--- src/rtl/spi_master_duplex.sv ---
// Full-duplex SPI master: one word per strobe, all four SPI modes,
// configurable word length, bit order, SCLK rate and CS idle time.
module spi_master_duplex #(
    parameter int SPI_MODE          = 0,
    parameter int CLKS_PER_HALF_BIT = 2,
    parameter int DATA_WIDTH        = 8,
    parameter int MSB_FIRST         = 1,
    parameter int CS_INACTIVE_CLKS  = 2
) (
    input  logic                  clk_i,
    input  logic                  rst_i,
    input  logic [DATA_WIDTH-1:0] data_i,
    input  logic                  data_in_valid_strobe_i,
    output logic                  tx_ready_o,
    output logic [DATA_WIDTH-1:0] data_o,
    output logic                  data_out_valid_strobe_o,
    output logic                  spi_clk_o,
    output logic                  spi_mosi_o,
    input  logic                  spi_miso_i,
    output logic                  spi_cs_o
);

    localparam int W   = DATA_WIDTH;
    localparam int HCW = $clog2(CLKS_PER_HALF_BIT);
    localparam int GCW = (CS_INACTIVE_CLKS > 1) ? $clog2(CS_INACTIVE_CLKS) : 1;
    localparam int ECW = $clog2(2 * DATA_WIDTH + 1);

    localparam logic CPOL = (SPI_MODE == 2) || (SPI_MODE == 3);
    localparam logic CPHA = (SPI_MODE == 1) || (SPI_MODE == 3);
    localparam logic MSBF = (MSB_FIRST != 0);

    localparam logic [HCW-1:0] H_LAST = HCW'(CLKS_PER_HALF_BIT - 1);
    localparam logic [GCW-1:0] G_LAST = GCW'(CS_INACTIVE_CLKS - 1);
    localparam logic [ECW-1:0] E_ALL  = ECW'(2 * DATA_WIDTH);
    localparam logic [ECW-1:0] E_ONE  = ECW'(1);

    typedef enum logic [2:0] {
        IDLE,
        SETUP,
        SHIFT,
        HOLD,
        GAP
    } state_t;

    state_t         state_q;
    logic [W-1:0]   tx_q;
    logic [W-1:0]   rx_q;
    logic [HCW-1:0] hcnt_q;
    logic [ECW-1:0] ecnt_q;
    logic [GCW-1:0] gcnt_q;
    logic           rdy_q;
    logic [W-1:0]   dout_q;
    logic           dv_q;
    logic           sclk_q;
    logic           mosi_q;
    logic           cs_q;

    function automatic logic head(input logic [W-1:0] x);
        return MSBF ? x[W-1] : x[0];
    endfunction

    function automatic logic [W-1:0] shl(input logic [W-1:0] x);
        return MSBF ? {x[W-2:0], 1'b0} : {1'b0, x[W-1:1]};
    endfunction

    logic [W-1:0] rx_d;
    logic         lead_d;
    logic         last_d;
    logic         sample_d;
    logic         drive_d;

    // Remaining-edge count is even on leading edges (starts at 2*W).
    assign lead_d   = ~ecnt_q[0];
    assign last_d   = (ecnt_q == E_ONE);
    assign sample_d = CPHA ? ~lead_d : lead_d;
    assign drive_d  = CPHA ? lead_d : (~lead_d & ~last_d);
    assign rx_d     = MSBF ? {rx_q[W-2:0], spi_miso_i}
                           : {spi_miso_i, rx_q[W-1:1]};

    always_ff @(posedge clk_i or negedge rst_i) begin
        if (!rst_i) begin
            state_q <= IDLE;
            tx_q    <= '0;
            rx_q    <= '0;
            hcnt_q  <= '0;
            ecnt_q  <= '0;
            gcnt_q  <= '0;
            rdy_q   <= 1'b0;
            dout_q  <= '0;
            dv_q    <= 1'b0;
            sclk_q  <= CPOL;
            mosi_q  <= 1'b0;
            cs_q    <= 1'b1;
        end else begin
            dv_q <= 1'b0;
            unique case (state_q)
                IDLE: begin
                    if (data_in_valid_strobe_i && rdy_q) begin
                        state_q <= SETUP;
                        rdy_q   <= 1'b0;
                        cs_q    <= 1'b0;
                        rx_q    <= '0;
                        hcnt_q  <= H_LAST;
                        ecnt_q  <= E_ALL;
                        if (CPHA) begin
                            tx_q <= data_i;
                        end else begin
                            tx_q   <= shl(data_i);
                            mosi_q <= head(data_i);
                        end
                    end else begin
                        rdy_q <= 1'b1;
                    end
                end
                SETUP: begin
                    if (hcnt_q == '0) begin
                        state_q <= SHIFT;
                        hcnt_q  <= H_LAST;
                    end else begin
                        hcnt_q <= hcnt_q - 1'b1;
                    end
                end
                SHIFT: begin
                    if (hcnt_q == '0) begin
                        sclk_q <= ~sclk_q;
                        ecnt_q <= ecnt_q - E_ONE;
                        hcnt_q <= H_LAST;
                        if (sample_d) begin
                            rx_q <= rx_d;
                        end
                        if (drive_d) begin
                            mosi_q <= head(tx_q);
                            tx_q   <= shl(tx_q);
                        end
                        if (last_d) begin
                            state_q <= HOLD;
                        end
                    end else begin
                        hcnt_q <= hcnt_q - 1'b1;
                    end
                end
                HOLD: begin
                    if (hcnt_q == '0) begin
                        state_q <= GAP;
                        cs_q    <= 1'b1;
                        dout_q  <= rx_q;
                        dv_q    <= 1'b1;
                        gcnt_q  <= G_LAST;
                    end else begin
                        hcnt_q <= hcnt_q - 1'b1;
                    end
                end
                GAP: begin
                    if (gcnt_q == '0) begin
                        state_q <= IDLE;
                        rdy_q   <= 1'b1;
                    end else begin
                        gcnt_q <= gcnt_q - 1'b1;
                    end
                end
                default: begin
                    state_q <= IDLE;
                end
            endcase
        end
    end

    assign tx_ready_o              = rdy_q;
    assign data_o                  = dout_q;
    assign data_out_valid_strobe_o = dv_q;
    assign spi_clk_o               = sclk_q;
    assign spi_mosi_o              = mosi_q;
    assign spi_cs_o                = cs_q;

endmodule

--- config.mk ---
export PLATFORM = ihp-sg13g2
export DESIGN_NAME = spi_master_duplex
export DESIGN_NICKNAME = d
export VERILOG_FILES = /design/src/rtl/spi_master_duplex.sv
export SDC_FILE = /design/constraint.sdc
export NUM_CORES = 1
export LEC_CHECK = 0
export ABC_AREA = 1
export BUFFER_PORTS_ARGS = -buffer_cell sg13g2_buf_2
export CORE_MARGIN = 20
export CORE_UTILIZATION = 40
export DETAILED_ROUTE_END_ITERATION = 6
export PLACE_DENSITY = 0.58
export SLEW_MARGIN = 20
export SYNTH_ARGS = -nofsm -noshare
export SYNTH_HDL_FRONTEND = slang
export SYNTH_SLANG_ARGS = --single-unit
--- constraint.sdc ---
create_clock -name clk_i -period 1.2 [get_ports clk_i]
set_clock_uncertainty 0.2 [all_clocks]
set_input_delay 0.06 -clock clk_i [delete_from_list [all_inputs] [get_ports clk_i]]
set_output_delay 0.06 -clock clk_i [all_outputs]
set_load 0.05 [all_outputs]
Word-level counts from Yosys, hierarchy flattened:

Index checks and enable logic that the tools add are counted.

* register bits after elaboration: 39
* bits in latches: 0
* bits in writable memories: 0
* bits in read-only memories: 0
* input bits: 12
* output and inout port bits: 13
* memories: 0

* add/subtract/negate cells: 3
* multipliers: 0
* divide/modulo/power cells: 0
* magnitude comparators: 0
* eq/ne operators: 13
* shift operators: 0
* multiplexer cells: 36
* bitwise gates (word level): 4
* reduce and logical (&&, ||, !) cells: 18

Operators by type and width (number)
* 8-bit 2-to-1 mux: 6
* 8-bit case mux with 2 select lines: 2
* 3-bit 2-to-1 mux: 6
* 2-bit inequality test (second input constant): 8
* 3-bit case mux with 5 select lines: 1
* 1-bit 2-to-1 mux: 13
* 5-bit 2-to-1 mux: 2
* 5-bit case mux with 2 select lines: 1
* 2-bit AND reduction: 5
* 1-bit case mux with 2 select lines: 4
* 4-bit AND reduction: 2
* 2-bit nonzero test: 4
* 3-bit by 2-bit equality test with 1-bit output (second input constant): 2
* 3-bit AND reduction: 2
* 6-bit AND reduction: 1
* 5-bit by 1-bit equality test with 1-bit output (second input constant): 1
* 5-bit by 1-bit subtractor with 5-bit output (second input constant): 1
* 3-bit by 1-bit equality test with 1-bit output (second input constant): 1
* 3-bit equality test (second input constant): 1
* 3-bit logical NOT: 1
* 1-bit NOT: 3
* 1-bit case mux with 3 select lines: 1
* 3-bit nonzero test: 1
* 2-bit OR reduction: 1
* other kinds (3): 4

Depth between registers and ports, before layout:

Gate-level depths: netlist of the first run.

* depth after elaboration: 6
* gate-level depth with buffers: 8
* mapped depth without buffers: 8

Worst setup path before layout of the first run:

Ideal clock, no wire load.

* path type: reg-to-reg
* start: register rdy_q, in the netlist tx_ready_o
* end: register rx_q[7]
* arrival time: 934 ps
* data required time: 872 ps
* slack: -62 ps
* cell stages (with the launch flop): 7
* path buffers: 0
* period minus slack after synthesis: 1262 ps
* path through: dfrbpq_1 > nand2_1 > inv_1 > nand3_1 > nand2_2 > nand2_2 > o21ai_1

* word-level cells in the longest chain between the ends: 3

Ends and longest elaborated chain
* from (decl): RTL line 51 `logic rdy_q;`
* from (signal assigned): RTL line 88 `rdy_q <= 1'b0;`
* from (signal assigned): RTL line 100 `rdy_q <= 1'b0;`
* from (signal assigned): RTL line 112 `rdy_q <= 1'b1;`
* 1-bit logical AND: RTL line 98 `if (data_in_valid_strobe_i && rdy_q) begin`
* 2-bit inequality test (no line)
* 4-bit AND reduction (no line)
* to (signal assigned): RTL line 129 `rx_q <= rx_d;`
* to (decl): RTL line 47 `logic [W-1:0] rx_q;`

Every way passes these cells.
A chain may end at the register's enable or synchronous reset.

Worst setup path after layout of the first run:

* start: register state_q[0]
* end: register tx_q[7]

* word-level cells in the longest chain between the ends: 3
* elaborated cells on any way between the ends: 8
* those cells by class: eq/ne: 4; mux: 1; reduce/logical: 3

Ends and longest elaborated chain
* from (decl): RTL line 45 `state_t state_q;`
* from (signal assigned): RTL line 82 `state_q <= IDLE;`
* from (signal assigned): RTL line 99 `state_q <= SETUP;`
* from (signal assigned): RTL line 117 `state_q <= SHIFT;`
* 3-bit by 2-bit equality test with 1-bit output or 3-bit logical NOT (tied branches): RTL line 96 `unique case (state_q)`
* 2-bit inequality test (no line) or 2-bit nonzero test (tied branches)
* 4-bit AND reduction (no line)
* to (signal assigned): RTL line 106 `tx_q <= data_i;`
* to (signal assigned): RTL line 108 `tx_q <= shl(data_i);`
* to (signal assigned): RTL line 133 `tx_q <= shl(tx_q);`
* to (decl): RTL line 46 `logic [W-1:0] tx_q;`

Parallel ways exist; a longest one is shown, timed or not.

==> results summary, run 1 <==
The run finished, with violations left. The checks that failed: hold timing. After Yosys synthesis, and, or, nand and nor cells account for a little under a quarter of the synthesized area. 25 I/O pins were placed. Once detail routing completed, the nets flagged for antenna violations numbered 0. STA puts the critical path data required time at 1100 ps. The worst setup path is of the register to register kind. The standard-cell row count came out at 22.

Setup violations remaining at the end of the flow were counted as 0. The analysis attributes to cell leakage a power of 232.6 nW. The path class of the tightest hold or removal check is primary input to register. TritonCTS built the clock tree. The clock network latency to the later pin of the worst-skew pair came out at approximately 230 ps. The synthesized netlist devotes 0.9091% of its cell area to XOR and XNOR gates. Clock-pin slew was measured on the worst setup and hold paths at 40 ps.

The first TritonRoute pass finished after 4 iterations. The post-detailed-route DRC marker count came out at 0. The maximum number of buffers from clock root to sink came out at 2. Clock tree synthesis inserted a total of 9 buffers. For this block, the routed nets add up to 5317 um of wire. The post-synthesis sequential area ratio is between 50% and 60%. The number of violations reported at the end of detailed-routing iteration 0 came out at 75. For the pin with the worst max-slew slack, the measured transition is between 200 and 250 ps. The leftover overflow at the end of global routing came out at 0. The first-pass GRT wire length is 8467 um.

The gate count of the mapped netlist is 201. The part of the cycle the worst path needs is 93.55%. The die outline height came out at 129.4 um.

Power spread over the standard cell area amounts to 1292 nW/um2. The headroom to the max-slew limit came out at slightly above 90%. For this design, the CTS-stage hold fixing added 10 buffers.

The area added between synthesis and finish came out at 25.91%. The count of yosys warnings during synthesis is 1. The startpoint type of the worst setup path is a register. The initial antenna violation count came out at 0. The utilization after layout is 54.45%. The antenna diode instance count came out at 0. The wire-length estimate of the detail-placed layout is 3907 um. The share of the synthesized area in the top cell type came out at 58.30%.

Summed over all nets, wire length on Metal3 after detailed routing comes to 2256 um. The multiplexer area fraction after synthesis came out at around 1.1%. The synthesized netlist devotes 9.886% of its cell area to compound gates. The smallest clock period supported by the final layout is computed as 1123 ps. The total routing usage reported by global routing came out at 4.713%.

Ranked by total cell area, the synthesized netlist is headed by dfrbpq_1 58%, nand2_1 13%, o21ai_1 7.7%. The global placer's final weighted congestion came out at 0.4750. The final-report hold violation count came out at 1. For the worst setup path, the data arrival time is 1030 ps. The maximum number of pins on one net before global-route repair came out at 9. In the routed layout, each cell is associated on average with a via count of 5.143. The area inside the core boundary came out at about 7400 um2.

The max-fanout violation count came out at 0. The number of max-slew violations in the final report is 0. The routed length on Metal4 is 97 um. The number of distinct library cell variants in the gate-level netlist after synthesis is 20. Once the floorplan was initialized, standard cells occupied 43.24% of the core.

The number of nets in the synthesized netlist is 213. The highest achievable clock rate is 0.8908 GHz. The number of buffers added on ports is 24.

The post-synthesis area per instance is 15.89 um2. The floorplan die area is approximately 17000 um2. The worst-case IR drop observed on VDD is 18210 uV. The number of levels the H-tree was split into came out at 3. The cell at the root of the clock tree is buf_4. The largest fanout on the critical path is 6. Setup repair after global routing could not meet its margin everywhere. The filler cell count is 419.

The kind of end point of the critical path is a register. The average wire per standard cell is ~19 um. By area, the combinational part of the netlist is dominated by simple AND/OR/NAND/NOR gates. Counting tap cells, the placed design contains a total of 248 instances.

The detailed router used layers up to and including Metal4. The routed length on Metal2 came out at ~3000 um. The number of sinks driven by the clock tree came out at 38. The horizontal die dimension came out at approximately 130 um. The post-synthesis cell type with the largest combined area is dfrbpq_1. The number of tapcells came out at 0. The number of max-cap violations is 0.

The post-synthesis instance area is 3193 um2. The via count of the first global-routing pass is 1488. The number of storage elements in the synthesis netlist is 38. After the flow finishes, the layout carries non-filler instances totaling 280. Among all flip-flop cells after synthesis, the most frequent one is dfrbpq_1. The post-route standard cell area excluding fillers is 4021 um2. The cell area reported after detailed placement came out at 3585 um2.

The overall via count from detail_route came out at 1440. The proportion of layout cells with a drive suffix above 1 is 22.14%. Across all hold checks on the routed design, the worst slack comes to -4.155 ps. The final layout contains 287 nets.
[cells by family after synthesis]
logic type	Yosys count
AOI/OAI and AO/OA	34
buffers and inverters	30
and+or+nand+nor	95
muxes	2
xor gates and xnor gates	2
DFF	38
[flip-flops by register name, indices dropped and copies added (netlist names)]
| register | cells |
|---|---|
| spi_cs_o | 1 |
| hcnt_q | 1 |
| spi_mosi_o | 1 |
| spi_clk_o | 1 |
| gcnt_q | 1 |
| ecnt_q | 5 |
| data_out_valid_strobe_o | 1 |
| tx_q | 7 |
| state_q | 3 |
| tx_ready_o | 1 |
| data_o | 8 |
| rx_q | 8 |
[routing by layer]
layer   track usage (%)  up-vias
Metal4          0.05705        0
Metal1                -      828
Metal3            7.928       19
Metal2            11.24      593
Metal5                0        -
[cells in the mapped netlist (2+ instances only)]
master,n
nand3_1,16
nand2_1,56
inv_1,26
a21o_1,2
nor2b_1,2
mux2_1,2
nand2_2,6
o21ai_1,27
nor2_2,2
nor2_1,8
buf_1,2
a21oi_1,5
nor3_1,3
dfrbpq_1,38
[where the power goes]
group / internal (mW) / switching, mW
registers: 2.46 / 0.168
logic: 0.728 / 1.21
clock network: 0.326 / 0.299
[worst max-delay path: stages (launching register included)]
cell and delay (ps):
dfrbpq_2 210, nor2_2 80, nand2_2 80, buf_1 100
buf_2 110, o21ai_1 100, nand3_1 90, nand2_1 50
[stage by stage]
step | setup TNS [ps] | total power, mW | setup WS (ps)
after floorplan | 0 | 3.915 | 28.44
after CTS | 0 | 5.137 | 18.14
after global placement | -0.3448 | 4.462 | -0.3448
after detailed placement | -2.121 | 4.476 | -2.121
after global routing | -25.99 | 5.545 | -10.82
final | 0 | 5.197 | 77.35
[cells in the final DEF (no fill, tap or decap), types with 3 or more instances in the layout]
cell type / netlist / layout
a21oi_1: 5 / 5
buf_1: 2 / 26
buf_2: 0 / 30
buf_4: 0 / 14
dfrbpq_1: 38 / 34
dfrbpq_2: 0 / 4
dlygate4sd3_1: 0 / 10
inv_1: 26 / 27
nand2_1: 56 / 54
nand2_2: 6 / 8
nand3_1: 16 / 16
nor2_1: 8 / 7
nor2_2: 2 / 3
o21ai_1: 27 / 27
[what timing repair did]
action	4_1_cts	5_1_grt
hold endpoints to repair	12	1
gates resized for setup	0	14
setup buffers	2	4
pin swaps	1	3
endpoints found under the setup margin	2	21
[worst paths after layout]
kind                                   startpoint          to  slack [ps]  depth (start not counted)
max                                    state_q[0]     tx_q[7]          80                          7
min                        data_in_valid_strobe_i      hcnt_q          -4                          5
max reg2reg                            state_q[0]     tx_q[7]          80                          7
min reg2reg                             spi_clk_o   spi_clk_o          90                          1
max in group asynchronous                   rst_i  tx_ready_o         290                          3
min in group asynchronous                   rst_i     rx_q[6]         230                          2
[area by class of cell]
cell class | instances | area [um2] | share of cell area (%)
inverters | 27 | 154.2 | 3.836
multi-input cells | 133 | 1159 | 28.84
clock inverters | 2 | 10.89 | 0.2708
flip-flops and latches | 38 | 1869 | 46.48
repair buffers | 66 | 660.4 | 16.43
clock buffers | 14 | 166.9 | 4.152
No activity file was read; power rests on OpenSTA's default activity.
==> run 2: changes to the inputs <==
- ABC_AREA: 1 -> not set
- CELL_PAD_IN_SITES_DETAIL_PLACEMENT: not set -> 0
- CELL_PAD_IN_SITES_GLOBAL_PLACEMENT: not set -> 2
- CORE_UTILIZATION: 40 -> 38
- PLACE_DENSITY: 0.58 -> 0.78
==> run 2 against run 1 <==
Net effect: the flow now finishes without violations; sequential power up 3%; critical path type unchanged; power is 7.1% lower; first-iteration DRC count shrank 29%; critical endpoint is now tx_q[3]; via count down 3.8%; sequential cell count unchanged; maximum frequency down 5.0%; combinational power is 20% lower.
==> results summary, run 2 <==
The flow ran to the end, and the final reports show no timing, DRC or antenna violations. The number of violations reported at the end of detailed-routing iteration 0 came out at 53 (-29%). The standard-cell row count came out at 23 (+4.5%). The global placer's final weighted congestion came out at 0.4875 (+2.6%).

The number of nets in the finished design is 254 (-11%). The post-synthesis sequential area ratio came out at 59.55% (+1.3 points). The initial antenna violation count was 0 (unchanged). The static leakage is 270.5 nW (+16%). The startpoint type of the worst setup path is a register. The cell at the root of the clock tree is buf_4. The internal power summed over all cells was 3.369 mW (-4.2%). The number of max-slew violations in the final report is 0 (unchanged). The number of endpoints failing setup at the final stage is 0 (unchanged). The sequential share of power is 55.9% (+5.3 points).

The amount of wire on Metal3 after detailed routing is 2396 um (+6.2%). The cell count of the worst hold path came out at 2 (-3). The storage element area was 1867 um2 (about the same). The final critical-path setup slack is 17.68 ps (-59.67 ps). The top cell types in the final layout, fill and taps aside, are 35 x dfrbpq_1, 32 x buf_2, 25 x o21ai_1. The number of max-cap violations was 0 (unchanged). The sum of negative setup slack came out at 0 ps (unchanged).

The average via count per standard cell came out at 5.723 (+11%). The clock network latency to the later pin of the worst-skew pair is 230 ps (about the same). The TritonCTS clock tree is done. The arrival time at the worst endpoint is 1090 ps (+60 ps). The number of tapcells is 0 (unchanged).

The total chip power came out at 4.829 mW (-7.1%). The detailed-placement wirelength estimate is 3995 um (+2.3%). The number of distinct library cell variants in the gate-level netlist after synthesis is 29 (+45%).

The antenna diode instance count is 0 (unchanged). The number of buffers added on ports came out at 24 (unchanged). The post-detailed-route DRC marker count is 0 (unchanged). The number of nets still failing antenna checks after routing came to 0 (unchanged). The horizontal die dimension came out at 130.7 um (+1.0%). Sorting the synthesized cells by area gives the leading types as dfrbpq_1 60%, o21ai_1 7.3%, nand2_1 5.3%. The post-synthesis area per instance is 17.76 um2 (+12%). By instance count, the leading cell after synthesis is dfrbpq_1. Setup repair after global routing could not meet its margin everywhere. The commonest cells after synthesis are 38 x dfrbpq_1, 25 x o21ai_1, 23 x nand2_1, 19 x inv_1, 10 x nor2_1. The post-synthesis instance area came out at 3126 um2 (-2.1%). The clock period minus worst slack came to 1182 ps (+59.67 ps). The clock transition time at the flip-flop clock pins of the worst setup and hold paths is 40 ps (about the same). The critical path start-end classification is register to register. The total wirelength of the detailed-routed design came out at 5435 um (+2.2%). The floorplan die area was 17080 um2 (+2.1%). The power per cell area came to 1262 nW/um2 (-2.4%). The required time of the worst setup path came out at 1110 ps (about the same). The length of the first detailed-routing pass in iterations came out at 4 (unchanged). The largest fanout on the critical path is 5 (-1). The maximum number of buffers from clock root to sink is 2 (unchanged).

The highest achievable clock rate is 0.8458 GHz (-5.0%). The part of the cycle the worst path needs came out at 98.53% (+5.0 points). The first-pass GRT wire length came out at 8625 um (+1.9%). The number of sinks driven by the clock tree came out at 38 (unchanged).

The switching power came out at 1.460 mW (-13%). The maximum resistive drop on vdd came out at 6408 uV (-65%). The routed length on Metal2 came out at 2946 um (-0.57%). The number of nets in the synthesized netlist is 188 (-12%).

The multi-input combinational cell area is 1071 um2 (-7.7%). The gate count of the mapped netlist is 176 (-12%). The area added between synthesis and finish came out at 22.40%. The number of buffers inserted during clock tree synthesis is 9 (unchanged). The proportion of layout cells with a drive suffix above 1 came out at 22.31% (+0.17 points). The number of storage elements in the synthesis netlist is 38 (unchanged). The switching fraction of total power was 30.23% (-2.1 points).

The number of levels the H-tree was split into is 3 (unchanged). The transition at the pin with the smallest max-transition slack is 219.9 ps (+11.00 ps). The number of cell instances on the worst register-to-register path is 5 (-2). The average wire per standard cell is 22.46 um (+18%). The via count of the first global-routing pass is 1415 (-4.9%). The pre-CTS setup slack came to 27.33 ps (+29.45 ps).

The count of yosys warnings during synthesis is 1 (unchanged). The filler cell count is 467 (+11%). The worst hold path belongs to the class register to register. Of all cell types, the one taking the most synthesized area is dfrbpq_1. The final-report hold violation count is 0 (-1). The share of the synthesized area in the top cell type came out at 59.55% (+1.3 points). The initial cell density of the core came to 39.85% (-3.4 points). The total routing usage reported by global routing is 4.574% (-0.14 points). The highest layer touched by signal routing is Metal5. The routed length on Metal4 came out at 88 um (-9.3%).

The leftover overflow at the end of global routing came out at 0 (unchanged). The dominant synthesized flop cell is dfrbpq_1. The headroom to the max-slew limit came out at 91.23% (-0.44 points). The die outline height is 130.7 um (+1.0%). The part of the total power dissipated in combinational logic is 32.2% (-5.2 points). Leaving out fill and tap cells, the most frequent cell in the layout is dfrbpq_1. The number of top-level pins came out at 25 (unchanged).

The fraction of power consumed by the clock network is 11.8% (-0.2 points). The max-fanout violation count came out at 0 (unchanged). The kind of end point of the critical path is a register. The area inside the core boundary is 7845 um2 (+6.2%). The maximum number of pins on one net before global-route repair came out at 9 (unchanged).

The overall via count from detail_route came out at 1385 (-3.8%).
## run 2: changes by cell type in the layout (fill, tap and decap cells not counted), sizes merged, moves of 3 or more
cell / change
nand2: -39
nand3: -13
buf: -8
inv: -8
nand2b: +8
a22oi: +7
nand4: +3
## run 2: power groups by stage
stage               Combinational [mW]  Clock [mW]  Sequential (mW)
floorplan                        0.861           0             2.90
global placement                  1.47           0             2.70
detailed placement                1.48           0             2.71
CTS                               1.52       0.585             2.69
global route                      1.71       0.640             2.74
finish                            1.56       0.571             2.70
## run 2: logic make-up (layout without fill, tap and decap cells)
kind of cell              Yosys count  count (layout)  share of synthesized area (%)
buffers and inverters              28              94                          6.617
xor gates and xnor gates            2               2                         0.9287
AOI/OAI and AO/OA                  43              43                          13.69
and+or+nand+nor                    62              62                          17.47
DFF                                38              38                          59.55
muxes                               3               3                          1.741
## run 2: layout make-up
class | instances | area share (%)
Clock inverter | 2 | 0.2845
Clock buffer | 9 | 3.414
Multi-Input combinational cell | 110 | 27.98
Sequential cell | 38 | 48.79
Timing Repair Buffer | 64 | 16.83
Inverter | 19 | 2.703
## run 2: worst max-delay path, stage by stage (launching register included)
cell and delay [ps]:
dfrbpq_2 210, nand3b_1 180, a21o_1 190, a21oi_2 100
buf_2 120, o21ai_1 70
## run 2: repair_timing
action | 4_1_cts | 5_1_grt
endpoints found under the setup margin | 0 | 19
hold buffers | 11 | 0
endpoints found under the hold margin | 23 | 0
resized for setup | 0 | 5
setup buffers | 0 | 6
## run 2: per-stage QoR
stage,hold WS [ps],instances,util (%),area (um2)
global route,97.45,242,48.77,3827
finish,82.98,242,48.77,3827
floorplan,-44.43,176,-,3128
global placement,22.30,215,43.99,3451
CTS,83.46,237,48.08,3772
detailed placement,25.74,215,43.99,3451
## run 2: per-layer routing
layer	global-route usage [%]	vias to the layer above
Metal5	0	-
Metal4	0	2
Metal3	7.339	25
Metal2	11.46	605
Metal1	-	753
## run 2: path summary, 6_finish.rpt
path,from,endpoint,slack [ps]
worst max register to register,state_q[1],tx_q[3],20
worst min register to register,rx_q[3],rx_q[4],80
min in group asynchronous,rst_i,spi_cs_o,190
worst min-delay path,rx_q[3],rx_q[4],80
worst max-delay path,state_q[1],tx_q[3],20
max in group asynchronous,rst_i,data_o[4],240
